Note: the PDK is modified. The flow below ran on IHP SG13G2 with a modified .lib file, in which the cells' delays, pin capacitances and power were randomly rescaled. The results are therefore not those of the original IHP SG13G2. The other PDK files (.lef, .gds, wire RC) are unchanged.

==> src/rtl/mem_arb_pkg.sv <==
// Shared types and constants for the shared-memory arbiter: FSM states,
// d_size encodings, default limits and the alignment check.
package mem_arb_pkg;

    typedef enum logic [1:0] {
        IDLE   = 2'd0,
        BUSY_I = 2'd1,
        BUSY_D = 2'd2
    } state_e;

    localparam logic [1:0] SZ_BYTE = 2'd0;
    localparam logic [1:0] SZ_HALF = 2'd1;
    localparam logic [1:0] SZ_WORD = 2'd2;

    localparam int DEF_TIMEOUT      = 255;
    localparam int DEF_STARVE_LIMIT = 4;

    function automatic logic is_misaligned(input logic [1:0] addr_lo, input logic [1:0] size);
        return ((size == SZ_WORD) && (addr_lo != 2'b00)) ||
               ((size == SZ_HALF) && addr_lo[0]);
    endfunction

endpackage

==> src/rtl/mem_arbiter_timeout_ctr.sv <==
// Busy-cycle counter: cleared on each grant, counts BUSY cycles and flags
// the cycle that is the TIMEOUT-th busy cycle of the current access.
module arb_timeout_ctr #(
    parameter int TIMEOUT = 255
) (
    input  logic clock,
    input  logic reset,
    input  logic clear,
    input  logic enable,
    output logic reached
);

    localparam int CNT_W = (TIMEOUT < 2) ? 1 : $clog2(TIMEOUT);
    localparam logic [CNT_W-1:0] LIMIT = CNT_W'(TIMEOUT - 1);

    logic [CNT_W-1:0] cnt_q, cnt_d;

    assign reached = (cnt_q == LIMIT);

    always_comb begin
        cnt_d = cnt_q;
        if (clear)
            cnt_d = '0;
        else if (enable && !reached)
            cnt_d = cnt_q + 1'b1;
    end

    always_ff @(posedge clock) begin
        if (reset)
            cnt_q <= '0;
        else
            cnt_q <= cnt_d;
    end

endmodule

==> src/rtl/mem_arbiter.sv <==
// Two-port (fetch/data) arbiter onto one shared memory port with timeout and
// misalignment trapping. Define MEM_ARB_STARVE_GUARD_EN to bound fetch starvation.
module mem_arbiter
    import mem_arb_pkg::*;
#(
    parameter int ADDR_W       = 32,
    parameter int DATA_W       = 32,
    parameter int TIMEOUT      = DEF_TIMEOUT,
    parameter int STARVE_LIMIT = DEF_STARVE_LIMIT
) (
    input  logic              clock,
    input  logic              reset,
    input  logic              if_req,
    input  logic [ADDR_W-1:0] if_addr,
    output logic              if_gnt,
    output logic              if_rvalid,
    output logic [DATA_W-1:0] if_rdata,
    input  logic              d_req,
    input  logic [ADDR_W-1:0] d_addr,
    input  logic              d_RW,
    input  logic [DATA_W-1:0] d_wdata,
    input  logic [1:0]        d_size,
    output logic              d_gnt,
    output logic              d_rvalid,
    output logic [DATA_W-1:0] d_rdata,
    output logic              m_req,
    output logic [ADDR_W-1:0] m_addr,
    output logic              m_RW,
    output logic [DATA_W-1:0] m_wdata,
    output logic [1:0]        m_size,
    input  logic              m_rvalid,
    input  logic [DATA_W-1:0] m_rdata,
    output logic              err_flag
);

    state_e            state_q, state_d;
    logic [ADDR_W-1:0] addr_q, addr_d;
    logic              rw_q, rw_d;
    logic [DATA_W-1:0] wdata_q, wdata_d;
    logic [1:0]        size_q, size_d;
    logic              misal_q, misal_d;
    logic              err_q, err_d;

    logic busy, done, abort, misal_done, arb, to_reached, force_fetch;

    assign busy       = (state_q != IDLE);
    assign done       = busy && !misal_q && m_rvalid;
    assign abort      = busy && !misal_q && !m_rvalid && to_reached;
    assign misal_done = (state_q == BUSY_D) && misal_q;
    assign arb        = !reset && ((state_q == IDLE) || done);

`ifdef MEM_ARB_STARVE_GUARD_EN
    localparam int SC_W = (STARVE_LIMIT < 1) ? 1 : $clog2(STARVE_LIMIT + 1);
    logic [SC_W-1:0] starve_q, starve_d;

    assign force_fetch = if_req && (starve_q == SC_W'(STARVE_LIMIT));

    always_comb begin
        starve_d = starve_q;
        if (!if_req || if_gnt)
            starve_d = '0;
        else if (d_gnt && (starve_q != SC_W'(STARVE_LIMIT)))
            starve_d = starve_q + 1'b1;
    end

    always_ff @(posedge clock) begin
        if (reset)
            starve_q <= '0;
        else
            starve_q <= starve_d;
    end
`else
    assign force_fetch = 1'b0;
`endif

    arb_timeout_ctr #(.TIMEOUT(TIMEOUT)) u_timeout (
        .clock   (clock),
        .reset   (reset),
        .clear   (if_gnt || d_gnt),
        .enable  (busy),
        .reached (to_reached)
    );

    always_comb begin
        state_d   = state_q;
        addr_d    = addr_q;
        rw_d      = rw_q;
        wdata_d   = wdata_q;
        size_d    = size_q;
        misal_d   = misal_q;
        err_d     = err_q;
        if_gnt    = 1'b0;
        d_gnt     = 1'b0;
        if_rvalid = 1'b0;
        d_rvalid  = 1'b0;
        if_rdata  = '0;
        d_rdata   = '0;

        if (done) begin
            state_d = IDLE;
            if (state_q == BUSY_I) begin
                if_rvalid = 1'b1;
                if_rdata  = rw_q ? '0 : m_rdata;
            end else begin
                d_rvalid = 1'b1;
                d_rdata  = rw_q ? '0 : m_rdata;
            end
        end

        // Timeout and misaligned accesses both complete with zero data and no re-arbitration.
        if (abort || misal_done) begin
            state_d = IDLE;
            err_d   = 1'b1;
            if (state_q == BUSY_I)
                if_rvalid = 1'b1;
            else
                d_rvalid = 1'b1;
        end

        if (arb) begin
            if (d_req && !force_fetch)
                d_gnt = 1'b1;
            else if (if_req)
                if_gnt = 1'b1;
        end

        if (d_gnt) begin
            state_d = BUSY_D;
            addr_d  = d_addr;
            rw_d    = d_RW;
            wdata_d = d_wdata;
            size_d  = d_size;
            misal_d = is_misaligned(d_addr[1:0], d_size);
            if (misal_d)
                err_d = 1'b1;
        end else if (if_gnt) begin
            state_d = BUSY_I;
            addr_d  = if_addr;
            rw_d    = 1'b0;
            wdata_d = '0;
            size_d  = SZ_WORD;
            misal_d = 1'b0;
        end
    end

    always_ff @(posedge clock) begin
        if (reset) begin
            state_q <= IDLE;
            addr_q  <= '0;
            rw_q    <= 1'b0;
            wdata_q <= '0;
            size_q  <= SZ_BYTE;
            misal_q <= 1'b0;
            err_q   <= 1'b0;
        end else begin
            state_q <= state_d;
            addr_q  <= addr_d;
            rw_q    <= rw_d;
            wdata_q <= wdata_d;
            size_q  <= size_d;
            misal_q <= misal_d;
            err_q   <= err_d;
        end
    end

    assign m_req    = busy && !misal_q;
    assign m_addr   = m_req ? addr_q  : '0;
    assign m_RW     = m_req && rw_q;
    assign m_wdata  = m_req ? wdata_q : '0;
    assign m_size   = m_req ? size_q  : 2'd0;
    assign err_flag = err_q;

endmodule

==> config.mk <==
export PLATFORM = ihp-sg13g2
export DESIGN_NAME = mem_arbiter
export DESIGN_NICKNAME = d
export VERILOG_FILES = /design/src/rtl/mem_arb_pkg.sv /design/src/rtl/mem_arbiter_timeout_ctr.sv /design/src/rtl/mem_arbiter.sv
export SDC_FILE = /design/constraint.sdc
export NUM_CORES = 1
export LEC_CHECK = 0
export BUFFER_PORTS_ARGS = -buffer_cell sg13g2_buf_4
export CORE_MARGIN = 17
export CORE_UTILIZATION = 44
export CTS_BUF_LIST = sg13g2_buf_8
export CTS_CLUSTER_SIZE = 6
export DETAILED_ROUTE_END_ITERATION = 12
export LIB_FILES = /design/modified/sg13g2_stdcell_typ_1p20V_25C.lib
export PLACE_DENSITY = 0.8
export SETUP_SLACK_MARGIN = 0.5
export SYNTH_ARGS = -nofsm -noshare
export SYNTH_HDL_FRONTEND = slang
export SYNTH_SLANG_ARGS = --single-unit
==> constraint.sdc <==
create_clock -name clock -period 1.45 [get_ports clock]
set_input_delay 0.0725 -clock clock [delete_from_list [all_inputs] [get_ports clock]]
set_output_delay 0.0725 -clock clock [all_outputs]
set_load 0.02 [all_outputs]
==> ihp-sg13g2_excerpts/config.mk <==
# From ihp-sg13g2/config.mk (excerpt)
# A value set with ?= is a default, which the design's own settings replace.
export DONT_USE_CELLS += \
sg13g2_lgcp_1 \
sg13g2_sighold \
sg13g2_slgcp_1 \
sg13g2_dfrbp_2
export CORE_MARGIN ?= 17.5
export PLACE_DENSITY ?= 0.65
export MIN_ROUTING_LAYER    ?= Metal2
export MAX_ROUTING_LAYER    ?= Metal5
==> ihp-sg13g2_excerpts/tech.lef <==
# From ihp-sg13g2/lef/sg13g2_tech.lef (excerpt)
LAYER Metal1
  TYPE ROUTING ;
  DIRECTION HORIZONTAL ;
  PITCH 0.42 ;
  WIDTH 0.16 ;
END Metal1
LAYER Metal2
  TYPE ROUTING ;
  DIRECTION VERTICAL ;
  PITCH 0.48 ;
  WIDTH 0.20 ;
END Metal2
LAYER Metal3
  TYPE ROUTING ;
  DIRECTION HORIZONTAL ;
  PITCH 0.42 ;
  WIDTH 0.20 ;
END Metal3
LAYER Metal4
  TYPE ROUTING ;
  DIRECTION VERTICAL ;
  PITCH 0.48 ;
  WIDTH 0.20 ;
END Metal4
LAYER Metal5
  TYPE ROUTING ;
  DIRECTION HORIZONTAL ;
  PITCH 0.42 ;
  WIDTH 0.20 ;
END Metal5
# From ihp-sg13g2/lef/sg13g2_stdcell.lef (excerpt)
SITE CoreSite
  CLASS CORE ;
  SIZE 0.48 BY 3.78 ;
END CoreSite
==> ihp-sg13g2_excerpts/setRC.tcl <==
# From ihp-sg13g2/setRC.tcl (excerpt)
# Resistance in kohm and capacitance in pF, per um of wire. Final timing uses extracted values instead.
set_layer_rc -layer Metal2 -resistance 2.53519E-03 -capacitance 1.69121E-04
set_layer_rc -layer Metal3 -resistance 1.54329E-03 -capacitance 1.82832E-04
set_layer_rc -layer Metal4 -resistance 6.31424E-04 -capacitance 1.66454E-04
set_layer_rc -layer Metal5 -resistance 6.84051E-04 -capacitance 8.57431E-05
set_wire_rc -signal -resistance 2.07259E-03 -capacitance 1.73072E-04
set_wire_rc -clock -resistance 2.48603E-03 -capacitance 1.44812E-04
==> ihp-sg13g2_excerpts/modified/cells.lib <==
/* modified .lib: these are not the original PDK's values */
/* An excerpt, not the whole library; the values are the modified ones that the flow read. It holds,
   for a selection of cell families, the type with the most instances after synthesis of run 1. It
   also covers part of the worst setup path after synthesis of run 1. Some of that path's arcs have
   their delay table, with only the index points near the path's slews and loads. Further tables are
   examples, with their first few index points only. Everything else is left out. */
/* /design/modified/sg13g2_stdcell_typ_1p20V_25C.lib (modified) */
library (sg13g2_stdcell_typ_1p20V_25C) {
  delay_model : table_lookup;
  capacitive_load_unit (1,pf);
  leakage_power_unit : "1pW";
  time_unit : "1ns";
  voltage_unit : "1V";
  nom_voltage : 1.2;
  power_lut_template (POWER_7x7ds1) {
    variable_1 : input_transition_time;
    variable_2 : total_output_net_capacitance;
  }
  lu_table_template (TIMING_DELAY_7x7ds1) {
    variable_1 : input_net_transition;
    variable_2 : total_output_net_capacitance;
  }
  power_lut_template (passive_POWER_7x1ds1) {
    variable_1 : input_transition_time;
  }
  cell (sg13g2_a21oi_1) {
    area : 9.072;
    cell_leakage_power : 67.5414;
    pin (Y) {
      direction : "output";
      function : "!((A1*A2)+B1)";
      timing () {
        related_pin : "A1";
        timing_sense : negative_unate;
        timing_type : combinational;
        cell_rise (TIMING_DELAY_7x7ds1) {
          index_1 ("0.0186, 0.0966");
          index_2 ("0.001, 0.0234, 0.039");
          values ( \
            "0.0797473, 0.303795, 0.456851", \
            "0.123501, 0.358975, 0.512752" \
          );
        }
      }
    }
    pin (A1) {
      direction : "input";
      capacitance : 0.00349615;
    }
    pin (A2) {
      direction : "input";
      capacitance : 0.00353741;
    }
    pin (B1) {
      direction : "input";
      capacitance : 0.00333882;
    }
  }
  cell (sg13g2_and2_1) {
    area : 9.072;
    cell_leakage_power : 78.4377;
    pin (X) {
      direction : "output";
      function : "(A*B)";
      timing () {
        related_pin : "A";
        timing_sense : positive_unate;
        timing_type : combinational;
        cell_rise (TIMING_DELAY_7x7ds1) {
          index_1 ("0.0186, 0.0966, 0.174");
          index_2 ("0.001, 0.0234");
          values ( \
            "0.100772, 0.205325", \
            "0.149701, 0.255732", \
            "0.181809, 0.289096" \
          );
        }
      }
    }
    pin (A) {
      direction : "input";
      capacitance : 0.00279682;
    }
    pin (B) {
      direction : "input";
      capacitance : 0.00278973;
    }
  }
  cell (sg13g2_buf_1) {
    area : 7.2576;
    cell_leakage_power : 59.5712;
    pin (X) {
      direction : "output";
      function : "A";
    }
    pin (A) {
      direction : "input";
      capacitance : 0.00233129;
    }
  }
  cell (sg13g2_buf_16) {
    area : 45.36;
    pin (X) {
      direction : "output";
      function : "A";
      timing () {
        related_pin : "A";
        timing_sense : positive_unate;
        timing_type : combinational;
        cell_fall (TIMING_DELAY_7x7ds1) {
          index_1 ("0.0186, 0.0966, 0.174");
          index_2 ("0.001, 0.3744");
          values ( \
            "0.099103, 0.203409", \
            "0.157246, 0.263584", \
            "0.195851, 0.305395" \
          );
        }
      }
    }
    pin (A) {
      direction : "input";
      capacitance : 0.0175614;
    }
  }
  cell (sg13g2_dfrbpq_1) {
    area : 48.9888;
    cell_leakage_power : 367.572;
    pin (Q) {
      direction : "output";
      function : "IQ";
      timing () {
        related_pin : "CLK";
        timing_sense : non_unate;
        timing_type : rising_edge;
        cell_rise (TIMING_DELAY_7x7ds1) {
          index_1 ("0.0186, 0.0966");
          index_2 ("0.001, 0.0234");
          values ( \
            "0.200079, 0.283592", \
            "0.24817, 0.332419" \
          );
        }
      }
    }
    pin (CLK) {
      direction : "input";
      capacitance : 0.0026035;
      internal_power () {
        rise_power (passive_POWER_7x1ds1) {
          index_1 ("0.0186, 0.0966, 0.174");
          values ( \
            "0.0121515, 0.0117266, 0.0117556" \
          );
        }
      }
    }
    pin (D) {
      direction : "input";
      capacitance : 0.00133444;
    }
    pin (RESET_B) {
      direction : "input";
      capacitance : 0.00478146;
    }
    ff (IQ,IQN) {
      clear : "RESET_B'";
      clocked_on : "CLK";
      next_state : "D";
    }
  }
  cell (sg13g2_inv_1) {
    area : 5.4432;
    cell_leakage_power : 35.2818;
    pin (Y) {
      direction : "output";
      function : "!(A)";
      timing () {
        related_pin : "A";
        timing_sense : negative_unate;
        timing_type : combinational;
        cell_rise (TIMING_DELAY_7x7ds1) {
          index_1 ("0.0186, 0.0966, 0.174");
          index_2 ("0.001, 0.0234");
          values ( \
            "0.0405125, 0.167247", \
            "0.0784718, 0.250937", \
            "0.0974348, 0.317229" \
          );
        }
      }
    }
    pin (A) {
      direction : "input";
      capacitance : 0.00329757;
    }
  }
  cell (sg13g2_mux2_1) {
    area : 18.144;
    cell_leakage_power : 187.218;
    pin (X) {
      direction : "output";
      function : "(!S*A0)+(S*A1)";
      timing () {
        related_pin : "A0";
        timing_sense : positive_unate;
        timing_type : combinational;
        cell_rise (TIMING_DELAY_7x7ds1) {
          index_1 ("0.0186, 0.0966");
          index_2 ("0.001, 0.0234, 0.039");
          values ( \
            "0.101091, 0.191455, 0.248255", \
            "0.146533, 0.237323, 0.294246" \
          );
        }
      }
      internal_power () {
        related_pin : "S";
        rise_power (POWER_7x7ds1) {
          index_1 ("0.0186, 0.0966");
          index_2 ("0.001, 0.0234");
          values ( \
            "0.0111644, 0.0116326", \
            "0.0110521, 0.0114965" \
          );
        }
      }
    }
    pin (A0) {
      direction : "input";
      capacitance : 0.00230786;
    }
    pin (A1) {
      direction : "input";
      capacitance : 0.00239423;
    }
    pin (S) {
      direction : "input";
      capacitance : 0.00419176;
    }
  }
  cell (sg13g2_nand2_1) {
    area : 7.2576;
    cell_leakage_power : 50.3723;
    pin (Y) {
      direction : "output";
      function : "!(A*B)";
    }
    pin (A) {
      direction : "input";
      capacitance : 0.00242418;
    }
    pin (B) {
      direction : "input";
      capacitance : 0.00250162;
    }
  }
  cell (sg13g2_nand3_1) {
    area : 9.072;
    pin (Y) {
      direction : "output";
      function : "!(A*B*C)";
      timing () {
        related_pin : "C";
        timing_sense : negative_unate;
        timing_type : combinational;
        cell_fall (TIMING_DELAY_7x7ds1) {
          index_1 ("0.0186, 0.0966");
          index_2 ("0.001, 0.0234, 0.039");
          values ( \
            "0.0697243, 0.234866, 0.34824", \
            "0.101129, 0.272991, 0.386973" \
          );
        }
      }
    }
    pin (A) {
      direction : "input";
      capacitance : 0.00241901;
    }
    pin (B) {
      direction : "input";
      capacitance : 0.00252797;
    }
    pin (C) {
      direction : "input";
      capacitance : 0.0025025;
    }
  }
  cell (sg13g2_nor2_1) {
    area : 7.2576;
    cell_leakage_power : 63.8511;
    pin (Y) {
      direction : "output";
      function : "!(A+B)";
      internal_power () {
        related_pin : "B";
        rise_power (POWER_7x7ds1) {
          index_1 ("0.0186, 0.0966");
          index_2 ("0.001, 0.0234, 0.039");
          values ( \
            "0.00367142, 0.00435812, 0.00436224", \
            "0.00353431, 0.00394181, 0.00400019" \
          );
        }
      }
    }
    pin (A) {
      direction : "input";
      capacitance : 0.00285824;
    }
    pin (B) {
      direction : "input";
      capacitance : 0.00274392;
    }
  }
  cell (sg13g2_nor2b_2) {
    area : 12.7008;
    pin (Y) {
      direction : "output";
      function : "!(A+!B_N)";
      timing () {
        related_pin : "A";
        timing_sense : negative_unate;
        timing_type : combinational;
        cell_fall (TIMING_DELAY_7x7ds1) {
          index_1 ("0.0186, 0.0966, 0.174");
          index_2 ("0.001, 0.0468");
          values ( \
            "0.0224585, 0.0853573", \
            "0.044011, 0.137101", \
            "0.0553519, 0.176014" \
          );
        }
      }
    }
    pin (A) {
      direction : "input";
      capacitance : 0.00533135;
    }
    pin (B_N) {
      direction : "input";
      capacitance : 0.00251964;
    }
  }
  cell (sg13g2_o21ai_1) {
    area : 9.072;
    cell_leakage_power : 49.3896;
    pin (Y) {
      direction : "output";
      function : "!((A1+A2)*B1)";
      timing () {
        related_pin : "A1";
        timing_sense : negative_unate;
        timing_type : combinational;
        cell_rise (TIMING_DELAY_7x7ds1) {
          index_1 ("0.0186, 0.0966");
          index_2 ("0.001, 0.0234");
          values ( \
            "0.107615, 0.360039", \
            "0.153511, 0.412212" \
          );
        }
      }
    }
    pin (A1) {
      direction : "input";
      capacitance : 0.00300068;
    }
    pin (A2) {
      direction : "input";
      capacitance : 0.00297313;
    }
    pin (B1) {
      direction : "input";
      capacitance : 0.00285657;
    }
  }
  cell (sg13g2_or2_1) {
    area : 9.072;
    cell_leakage_power : 67.788;
    pin (X) {
      direction : "output";
      function : "(A+B)";
      timing () {
        related_pin : "A";
        timing_sense : positive_unate;
        timing_type : combinational;
        cell_rise (TIMING_DELAY_7x7ds1) {
          index_1 ("0.0186, 0.0966, 0.174");
          index_2 ("0.001, 0.0234");
          values ( \
            "0.0665127, 0.144362", \
            "0.110366, 0.188833", \
            "0.138646, 0.21814" \
          );
        }
      }
    }
    pin (A) {
      direction : "input";
      capacitance : 0.00244406;
    }
    pin (B) {
      direction : "input";
      capacitance : 0.00227415;
    }
  }
  cell (sg13g2_tiehi) {
    area : 7.2576;
    cell_leakage_power : 36.5816;
    pin (L_HI) {
      direction : "output";
      function : "1";
    }
  }
  cell (sg13g2_xnor2_1) {
    area : 14.5152;
    cell_leakage_power : 79.8545;
    pin (Y) {
      direction : "output";
      function : "!(A^B)";
      timing () {
        related_pin : "A";
        timing_sense : non_unate;
        timing_type : combinational;
        cell_rise (TIMING_DELAY_7x7ds1) {
          index_1 ("0.0186, 0.0966");
          index_2 ("0.001, 0.0234, 0.039");
          values ( \
            "0.0990009, 0.339275, 0.502952", \
            "0.149127, 0.397821, 0.56216" \
          );
        }
      }
    }
    pin (A) {
      direction : "input";
      capacitance : 0.00646506;
    }
    pin (B) {
      direction : "input";
      capacitance : 0.00585156;
    }
  }
}
# results with the modified .lib
=== Use of the excerpt's cells after synthesis of run 1 ===
{| class="wikitable"
|+ Instances and area
! library cell !! number !! area of all instances (µm²)
|-
| nor2_1 || 80 || 580.6
|-
| dfrbpq_1 || 79 || 3,870.1
|-
| nand2_1 || 71 || 515.3
|-
| mux2_1 || 64 || 1,161.2
|-
| o21ai_1 || 41 || 372.0
|-
| inv_1 || 41 || 223.2
|-
| and2_1 || 35 || 317.5
|-
| buf_1 || 30 || 217.7
|-
| xnor2_1 || 6 || 87.1
|-
| buf_16 || 4 || 181.4
|-
| a21oi_1 || 4 || 36.3
|-
| nand3_1 || 3 || 27.2
|-
| or2_1 || 2 || 18.1
|-
| nor2b_2 || 1 || 12.7
|-
| tiehi || 1 || 7.3
|-
| types not in the excerpt (15) || 100 || 1,021.5
|-
| all cells || 562 || 8,649.2
|}

=== Slew, load and delay along the worst setup path after synthesis of run 1 ===
Ideal clock, no wire load.

* Kind: reg-to-reg
* Launch clock arrival: 0.0000 ns

{| class="wikitable"
|+ Arc by arc
! library cell !! pins !! edges !! slew at the input (ns) !! load capacitance (pF) !! arc delay (ns) !! arrival at the output (ns)
|-
| dfrbpq_1 || CLK to Q || rise to rise || 0.0000 || 0.0090 || 0.2183 || 0.2183
|-
| buf_8 || A to X || rise to rise || 0.0611 || 0.0206 || 0.1322 || 0.3505
|-
| nor2b_2 || A to Y || rise to fall || 0.0405 || 0.0077 || 0.0390 || 0.3895
|-
| o21ai_1 || A1 to Y || fall to rise || 0.0329 || 0.0040 || 0.1497 || 0.5392
|-
| buf_4 || A to X || rise to rise || 0.1319 || 0.0320 || 0.2388 || 0.7780
|-
| nand3_1 || C to Y || rise to fall || 0.0827 || 0.0087 || 0.1540 || 0.9320
|-
| buf_8 || A to X || fall to fall || 0.1273 || 0.0775 || 0.2163 || 1.1483
|-
| buf_16 || A to X || fall to fall || 0.0742 || 0.0291 || 0.1485 || 1.2968
|-
| o21ai_1 || A2 to Y || fall to rise || 0.0366 || 0.0013 || 0.1088 || 1.4056
|}

* Arrival: 1.4056 ns
* Data required time: 1.2691 ns
* Slack: -0.1364 ns

# results with the modified .lib
==> results_dict.tcl, run 1 <==
set metrics [dict create \
    status "did not finish" \
    haltStage "global routing (5_1_grt)" \
    error "[ERROR DPL-0038] Utilization greater than 100%, impossible to legalize" \
    grt_max_degree 17 \
    h-tree-depth 4 \
    yosysSeqAreaShare 0.447 \
    cts_made_buffers 17 \
    gp_congestion 0.591 \
    syn_area_per_cell_um2 15.4 \
    dieWidth_um 174 \
    worst_endpoint_kind "primary output" \
    post_dp_cell_area_um2 14400 \
    dp_slack_ps -324 \
    cts_root_buffer "buf_8" \
    cts_buffer_depth 2 \
    yosys-top-cells-area "dfrbpq_1 45%, mux2_1 13%, nor2_1 6.7%" \
    die_h_um 174 \
    synth_cells 562 \
    placementRows 36 \
    portBuffers 272 \
    num_io_pins 273 \
    syn_area_um2 8650 \
    yosys.area.top_type_share 0.447 \
    worst_endpoint "if_rvalid" \
    dp_hpwl_um 21600 \
    initial_core_util 0.455 \
    synth_cell_types 30 \
    cts_sinks 79 \
    yosysTopAreaCell "dfrbpq_1" \
    ys_warn_count 1 \
    synthFlopType "dfrbpq_1" \
    synth_seq_cells 79 \
]
[per-stage QoR]
stage | utilization | hold WS, ps | setup TNS [ps] | std cells
floorplan | - | 209 | -7290 | 640
global placement | 0.756 | 314 | -12520 | 961
detailed placement | 0.756 | 315 | -21100 | 961
CTS | 0.961 | 41.0 | -45060 | 1098
[cell families after synthesis]
kind of cell,count (synthesis),synth area share
mux,64,0.134
xor+xnor,8,0.0134
compound gates,49,0.0531
buf+inv,88,0.0938
simple gates,273,0.257
other cells,1,0.000839
flops,79,0.447
[cells in the mapped netlist (6+ instances only)]
| cell | number |
|---|---|
| nor3_1 | 39 |
| buf_2 | 6 |
| o21ai_1 | 41 |
| nor2b_1 | 34 |
| nand2_1 | 71 |
| dfrbpq_1 | 79 |
| nor2_1 | 80 |
| mux2_1 | 64 |
| xnor2_1 | 6 |
| buf_1 | 30 |
| and2_1 | 35 |
| inv_1 | 41 |
[repair_timing]
action / 4_1_cts
pin swaps: 60
setup endpoints to repair: 216
endpoints found under the hold margin: 66
setup buffers: 39
resized for setup: 237
hold buffers: 66
==> run 2, diff against run 1 <==
CORE_UTILIZATION = 35   (was 44)
CTS_BUF_LIST = not set   (was sg13g2_buf_8)
CTS_CLUSTER_SIZE = not set   (was 6)
PLACE_DENSITY = not set   (was 0.8)
PLACE_DENSITY_LB_ADDON = 0.15   (was not set)
SETUP_SLACK_MARGIN = not set   (was 0.5)
clock period = 1.9 ns   (was 1.45 ns; I/O delays follow)
# results with the modified .lib
==> run 2 against run 1 <==
  * The flow now finishes, with violations (fanout limit, setup timing)
  * Synthesized cell count stayed put
  * Area after synthesis unchanged
==> results_dict.tcl, run 2 <==
set metrics [dict create \
    finalSetupViolCount 40 \
    synth_cell_types 30 \
    grt_pass1_vias 5538 \
    synth_cells 562 \
    syn_area_per_cell_um2 15.4 \
    placementRows 41 \
    worstMarginPinSlew_ps 462 \
    initial_core_util 0.357 \
    yosys-top-cells-area "dfrbpq_1 45%, mux2_1 13%, nor2_1 6.7%" \
    reg.largest.list "addr_q x32, wdata_q x32, u_timeout.cnt_q x8" \
    total_power_mw 7.83 \
    drv_fanout 1 \
    muxShareOfSynthArea 0.134 \
    synth.most_common_cell "nor2_1" \
    powerDensity_nw_per_um2 440 \
    start_kind "flop" \
    finClkSkew_ps 10.6 \
    hold_slack_ps 20.4 \
    worst_slack_ps -152 \
    hold_violations 0 \
    syn_area_um2 8650 \
    crit_path_end_kind "output port" \
    cap_violations 0 \
    nets 1233 \
    cts_tree "built" \
    dp_hpwl_um 21500 \
    leakagePower_nw 388 \
    fillerInstances 989 \
    tapCellCount 0 \
    dieWidth_um 191 \
    synthSimpleGateAreaFrac 0.257 \
    synth_comb_area_leader "simple AND/OR/NAND/NOR gates" \
    coreArea_um2 24300 \
    viasPerCell 5.02 \
    drtPass1Iterations 4 \
    antenna_found_initial 0 \
    required_ps 1800 \
    cts_root_buffer "buf_8" \
    critPathArrivalTime_ps 1960 \
    diodes 0 \
    layout_common_cells "207 x buf_4, 104 x buf_8, 98 x dlygate4sd3_1" \
    gp_congestion 0.567 \
    synthXorXnorAreaFrac 0.0134 \
    wl_um 30500 \
    ir_worst_vdd_v 0.00818 \
    period_needed_ps 2050 \
    num_io_pins 273 \
    grt_max_degree 17 \
    h-tree-depth 4 \
    synth_seq_cells 79 \
    antenna_left 0 \
    ys_warn_count 1 \
    yosysTopAreaCell "dfrbpq_1" \
    synth_compound_area_frac 0.0531 \
    grt_pass1_wl_um 41700 \
    final_common_cell "buf_4" \
    post-route-period-util 1.08 \
    syn2layout_area_growth_pct 106 \
    clk_latency_ps 510 \
    maxSlewHeadroom 0.816 \
    cp_max_fo 4 \
    postLayoutCoreUtil 0.734 \
    portBuffers 272 \
    cts_made_buffers 17 \
    yosysSeqAreaShare 0.447 \
    final_max_slew_viol_count 0 \
    finalSetupTns_ps -1050 \
    synth_commonest_cells "80 x nor2_1, 79 x dfrbpq_1, 71 x nand2_1" \
    path_clk_slew_ps 50 \
    yosys.area.top_type_share 0.447 \
    cts_sinks 79 \
    path_class "reg2out" \
    vias 5498 \
    drt_iter0_drc 262 \
    max_freq_mhz 487 \
    status "finished with violations" \
    overflow 0 \
    synthFlopType "dfrbpq_1" \
    hp-class "in2reg" \
    rsz0062_at_grt "true" \
    r2r_slack_ps -10 \
    grtUsageTotal 0.102 \
    wire_per_inst_um 27.8 \
    drc 0 \
    dieArea_um2 36600 \
    cts_buffer_depth 2 \
    violations "fanout limit, setup timing" \
    die_h_um 191 \
    drive_gt1_frac 0.395 \
]
==> run 2: cell counts after synthesis <==
Identical to the previous run, type by type.
==> run 2: final timing paths <==
| path | start | end | depth (start not counted) |
|---|---|---|---|
| max | u_timeout.cnt_q[3]$_SDFFE_PP0P_ | if_rvalid | 5 |
| min | if_addr[1] | addr_q[1]$_SDFFE_PP0P_ | 3 |
| max reg2reg | state_q[0]$_SDFFE_PP0P_ | wdata_q[23]$_SDFFE_PP0P_ | 8 |
| min reg2reg | size_q[1]$_SDFFE_PP0P_ | size_q[1]$_SDFFE_PP0P_ | 2 |
==> run 2: routing by layer <==
metal	GRT usage	vias to the layer above	routed length, um
Metal4	0	4	717
Metal3	0.164	114	13000
Metal2	0.256	2521	16700
Metal5	0	-	20
Metal1	-	2859	-
==> run 2: stage by stage <==
step           setup slack (ps)  instance area (um2)  instances
2_1_floorplan               314                 9220        640
3_3_place_gp                104                13200        935
3_5_place_dp               27.8                13200        936
4_1_cts                    -151                16500       1066
5_1_grt                    -331                17800       1096
6_report                   -152                17800       1096
==> run 2: area by class of cell <==
type                       count  area (um2)  share of cell area
clock buffer                  18         758              0.0426
inverter                      42         261              0.0147
multi-input combinational    394        4320               0.243
sequential                    79        3890               0.218
tie                           79         573              0.0322
timing repair buffer         484        8000               0.449
==> run 2: critical path: stages, from the launching register on <==
cell	delay, ps
dfrbpq_2	270
nand4_1	170
or4_1	270
a221oi_1	320
and2_1	260
buf_8	150
==> run 2: timing repair <==
item | CTS | global route
hold buffers | 98 | 1
hold endpoints to repair | 69 | 1
resized for setup | 110 | 152
pin swaps | 21 | 16
setup endpoints to repair | 131 | 148
cloned | 0 | 0
setup buffers | 14 | 32
==> run 2: cell families after synthesis <==
logic type                count (synthesis)
buffers and inverters                    88
AOI/OAI and AO/OA                        49
muxes                                    64
DFF                                      79
and+or+nand+nor                         273
xor gates and xnor gates                  8
other                                     1
==> run 2: report_power, final <==
part | switching (mW) | total [mW] | internal (mW)
registers | 0.0462 | 2.72 | 2.67
clock network | 0.542 | 2.95 | 2.41
logic | 0.572 | 2.16 | 1.59
total | 1.16 | 7.83 | 6.67
(Power assumes the default switching activity.)
==> run 3, diff against run 2 <==
SKIP_CTS_REPAIR_TIMING = 1   (was not set)
# results with the modified .lib
==> run 3 against run 2 <==
  * The flow still finishes with violations (fanout limit, setup timing)
  * Flip-flop and latch count is the same
  * Non-clock buffer count decreased by 21
  * Core utilization fell by 2.0 points
  * Critical path type unchanged
  * Critical endpoint unchanged
  * Highest routed layer is now Metal4
==> results_dict.tcl, run 3 (synthesized netlist as in run 2, its figures left out) <==
set metrics [dict create \
    cpPeakStageDelay_ps 350 \
    dp_hpwl_um 21500 \
    placementRows 41 \
    min_path_cells 3 \
    layout_common_cells "229 x buf_4, 94 x dlygate4sd3_1, 85 x buf_8" \
    coreArea_um2 24300 \
    seqPwrFrac 0.354 \
    h-tree-depth 4 \
    metal2_length_um 16400 \
    critPathArrivalTime_ps 2040 \
    grt_max_degree 17 \
    dieWidth_um 191 \
    cts_root_buffer "buf_8" \
    antenna_found_initial 0 \
    critPathBufInv 1 \
    antenna_left 0 \
    syn2layout_area_growth_pct 100 \
    metal4WireLength_um 581 \
    crit_family "simple AND/OR/NAND/NOR gates" \
    final_common_cell "buf_4" \
    clk_latency_ps 510 \
    start_kind "flop" \
    grt_pass1_wl_um 36800 \
    status "finished with violations" \
    path_clk_slew_ps 50 \
    switching_power_mw 1.13 \
    path_class "reg2out" \
    max_freq_mhz 469 \
    cap_violations 0 \
    worst_slack_ps -231 \
    drv_fanout 1 \
    grtUsageTotal 0.0903 \
    postLayoutCoreUtil 0.714 \
    rsz0062_at_grt "true" \
    nets 1212 \
    final_cells 1075 \
    reg.largest.list "addr_q x32, wdata_q x32, u_timeout.cnt_q x8" \
    final_max_slew_viol_count 0 \
    dieArea_um2 36600 \
    maxSlewHeadroom 0.816 \
    wire_per_inst_um 27.7 \
    pwr-share-clk 0.383 \
    leakagePower_nw 401 \
    tapCellCount 0 \
    combPwrFrac 0.263 \
    placed_cells 936 \
    drive_gt1_frac 0.389 \
    p_sw_frac 0.147 \
    ir_worst_vdd_v 0.0112 \
    cp_max_fo 4 \
    violations "fanout limit, setup timing" \
    period_needed_ps 2130 \
    overflow 0 \
    drc 0 \
    initial_core_util 0.357 \
    crit_path_end_kind "output port" \
    cpMaxStageDelayCell "a221oi_1" \
    hp-class "in2reg" \
    powerDensity_nw_per_um2 444 \
    required_ps 1800 \
    drtPass1Iterations 4 \
    num_io_pins 273 \
    crit_cells 5 \
    viasPerCell 5.02 \
    vias 5394 \
    wl_metal3_um 12900 \
    die_h_um 191 \
    grt_pass1_vias 5045 \
    drt_iter0_drc 309 \
    cts_buffer_depth 2 \
    cts_made_buffers 17 \
    path_cells "nand4_1, or4_1, a221oi_1, and2_1, buf_8" \
    post-route-period-util 1.12 \
    dp_slack_ps 27.8 \
    finalSetupViolCount 32 \
    portBuffers 272 \
    gp_congestion 0.567 \
    cts_sinks 79 \
    cts_tree "built" \
    diodes 0 \
    internal_power_mw 6.55 \
    finClkSkew_ps 8.22 \
    wl_um 29800 \
    worst_r2r_path_depth 9 \
    hold_violations 0 \
    worstMarginPinSlew_ps 462 \
    hold_slack_ps 7.37 \
]
-- run 3: changes by cell type in the layout (fill, tap and decap cells not counted), sizes merged --
cell | before | now
buf | 403 | 387
dlygate4sd3 | 98 | 94
dlygate4sd2 | 1 | 0
-- run 3: routing by layer --
metal	up-vias	part of all wire	GRT usage
Metal1	2814	-	-
Metal4	0	0.019	0
Metal3	109	0.43	0.156
Metal2	2471	0.55	0.210
Metal5	-	0	0
-- run 3: power by group through the flow --
stage	Clock (mW)	Sequential, mW	Combinational, mW
4_1_cts	2.98	2.72	1.30
6_report	2.94	2.72	2.02
3_3_place_gp	0	2.75	1.28
3_5_place_dp	0	2.75	1.30
2_1_floorplan	0	2.74	0.658
5_1_grt	3.05	2.73	2.10
-- run 3: cell type report --
type                            instances  area [um2]
Clock buffer                           18         758
Sequential cell                        79        3880
Inverter                               42         263
Tie cell                               79         573
Timing Repair Buffer                  463        7610
Multi-Input combinational cell        394        4230
Fill cell                            1011        6940
-- run 3: metrics by stage --
step	total power, mW	setup TNS, ps	instance area [um2]
2_1_floorplan	3.40	0	9220
3_3_place_gp	4.03	0	13200
5_1_grt	7.88	-10670	17300
4_1_cts	7.00	-34350	14000
6_report	7.68	-2180	17300
3_5_place_dp	4.05	0	13200
-- run 3: worst paths after layout --
path / start / endpoint / slack (ps)
min reg2reg: size_q[1]$_SDFFE_PP0P_ / size_q[1]$_SDFFE_PP0P_ / 460
max reg2reg: state_q[0]$_SDFFE_PP0P_ / addr_q[4]$_SDFFE_PP0P_ / 0
max: u_timeout.cnt_q[3]$_SDFFE_PP0P_ / if_rvalid / -230
min: if_addr[2] / addr_q[2]$_SDFFE_PP0P_ / 7
-- run 3: tightest hold or removal path, cell delays in order --
cell and delay, ps:
buf_4 100, mux2_1 120, mux2_1 120
==> run 4, diff against run 3 <==
REMOVE_ABC_BUFFERS = 1   (was not set)
SKIP_CTS_REPAIR_TIMING = not set   (was 1)
# results with the modified .lib
==> run 4 against run 3 <==
  * Die area did not move
  * Via count rose by 1.9%
  * Final area rose by 0.30%
  * Critical endpoint unchanged
  * The flow still finishes with violations (fanout limit, setup timing)
==> results_dict.tcl, run 4 (synthesized netlist as in run 2, its figures left out) <==
set metrics [dict create \
    combPwrFrac 0.263 \
    worst_r2r_path_depth 7 \
    rsz0062_at_grt "true" \
    switching_power_mw 1.11 \
    finClkSkew_ps 6.98 \
    tapCellCount 0 \
    seqPwrFrac 0.355 \
    critPathLaunch "u_timeout.cnt_q[7]$_SDFFE_PP0P_" \
    vias 5499 \
    cap_violations 0 \
    cts_sinks 79 \
    crit_path_end_kind "output port" \
    fin_area_um2 17400 \
    dieArea_um2 36600 \
    finalSetupViolCount 24 \
    hold_slack_ps 8.64 \
    antenna_left 0 \
    viasPerCell 5.03 \
    antenna_found_initial 0 \
    metal4WireLength_um 940 \
    final_common_cell "buf_4" \
    postLayoutCoreUtil 0.716 \
    cts_tree "built" \
    post-route-period-util 1.12 \
    portBuffers 272 \
    cts_made_buffers 17 \
    overflow 0 \
    initial_core_util 0.357 \
    wl_um 28600 \
    dp_hpwl_um 20800 \
    wire_per_inst_um 26.1 \
    r2r_slack_ps -40 \
    grtUsageTotal 0.0962 \
    h-tree-depth 4 \
    start_kind "flop" \
    placementRows 41 \
    critPathArrivalTime_ps 2020 \
    grt_pass1_wl_um 39700 \
    leakagePower_nw 392 \
    syn2layout_area_growth_pct 101 \
    reg.largest.list "addr_q x32, wdata_q x32, u_timeout.cnt_q x8" \
    nets 1231 \
    final_max_slew_viol_count 0 \
    crit_end "if_rvalid" \
    die_h_um 191 \
    coreArea_um2 24300 \
    grt_pass1_vias 5534 \
    total_power_mw 7.67 \
    pwr-share-clk 0.382 \
    powerDensity_nw_per_um2 442 \
    dieWidth_um 191 \
    hold_violations 0 \
    period_needed_ps 2120 \
    diodes 0 \
    drive_gt1_frac 0.384 \
    internal_power_mw 6.56 \
    worstMarginPinSlew_ps 578 \
    finalSetupTns_ps -931 \
    max_freq_mhz 472 \
    drc 0 \
    hp-class "in2reg" \
    metal2_length_um 17100 \
    layout_common_cells "237 x buf_4, 95 x dlygate4sd3_1, 79 x tiehi" \
    reg2reg_to "wdata_q[6]$_SDFFE_PP0P_" \
    required_ps 1800 \
    drtPass1Iterations 4 \
    worst_slack_ps -219 \
    path_class "reg2out" \
    grt_max_degree 17 \
    cts_buffer_depth 2 \
    cp_max_fo 2 \
    drv_fanout 1 \
    path_clk_slew_ps 50 \
    clk_latency_ps 510 \
    fillerInstances 1069 \
    reg2reg_from "state_q[0]$_SDFFE_PP0P_" \
    maxSlewHeadroom 0.769 \
    num_io_pins 273 \
    post_dp_cell_area_um2 13300 \
    status "finished with violations" \
    gp_congestion 0.548 \
    ir_worst_vdd_v 0.0125 \
    p_sw_frac 0.145 \
    cts_root_buffer "buf_8" \
    violations "fanout limit, setup timing" \
    wl_metal3_um 10600 \
    drt_iter0_drc 300 \
]
run 4: worst max-delay path, cell delays in order (launching register included):
cell	delay, ps
dfrbpq_1	270
inv_1	140
or4_1	300
a221oi_1	360
and2_1	280
buf_8	160
run 4: timing repair:
action | CTS | global route
setup buffers | 12 | 36
endpoints found under the setup margin | 121 | 151
hold endpoints to repair | 69 | 1
gates resized for setup | 59 | 144
gates cloned | 0 | 0
pin swaps | 11 | 25
hold buffers | 94 | 1
run 4: per-stage QoR:
stage                     setup WS [ps]  cells
after floorplan                   -3170    594
after CTS                          -137   1057
final                              -219   1094
after global placement              162    935
after global routing               -356   1094
after detailed placement           35.0    935
run 4: routing by layer:
metal,share of wire,global-route usage,up-vias
Metal5,0,0,-
Metal4,0.033,0.00110,0
Metal3,0.37,0.135,155
Metal2,0.60,0.263,2493
Metal1,-,-,2851
run 4: final cells by class:
cell class,instances,area (um2),area share
Timing Repair Buffer,482,7700,0.444
Multi-Input combinational cell,394,4180,0.241
Sequential cell,79,3880,0.224
Clock buffer,18,758,0.0437
Tie cell,79,573,0.0330
Inverter,42,269,0.0155
run 4: power groups by stage:
stage               clock, mW  combinational [mW]  sequential [mW]
floorplan                   0               0.568             2.74
global placement            0                1.31             2.75
detailed placement          0                1.33             2.75
CTS                      2.97                1.66             2.72
global route             3.06                2.10             2.73
finish                   2.93                2.01             2.72
run 4: worst min-delay path by stage:
stage | from | end | slack [ps] | cells past startpoint
finish | if_addr[25] | addr_q[25]$_SDFFE_PP0P_ | 9 | 3
global route | if_addr[25] | addr_q[25]$_SDFFE_PP0P_ | -20 | 3
CTS | if_addr[25] | addr_q[25]$_SDFFE_PP0P_ | 1 | 3
detailed placement | d_wdata[19] | wdata_q[19]$_SDFFE_PP0P_ | 350 | 3
global placement | d_wdata[29] | wdata_q[29]$_SDFFE_PP0P_ | 340 | 3
floorplan | reset | err_flag$_SDFF_PP0_ | 170 | 1
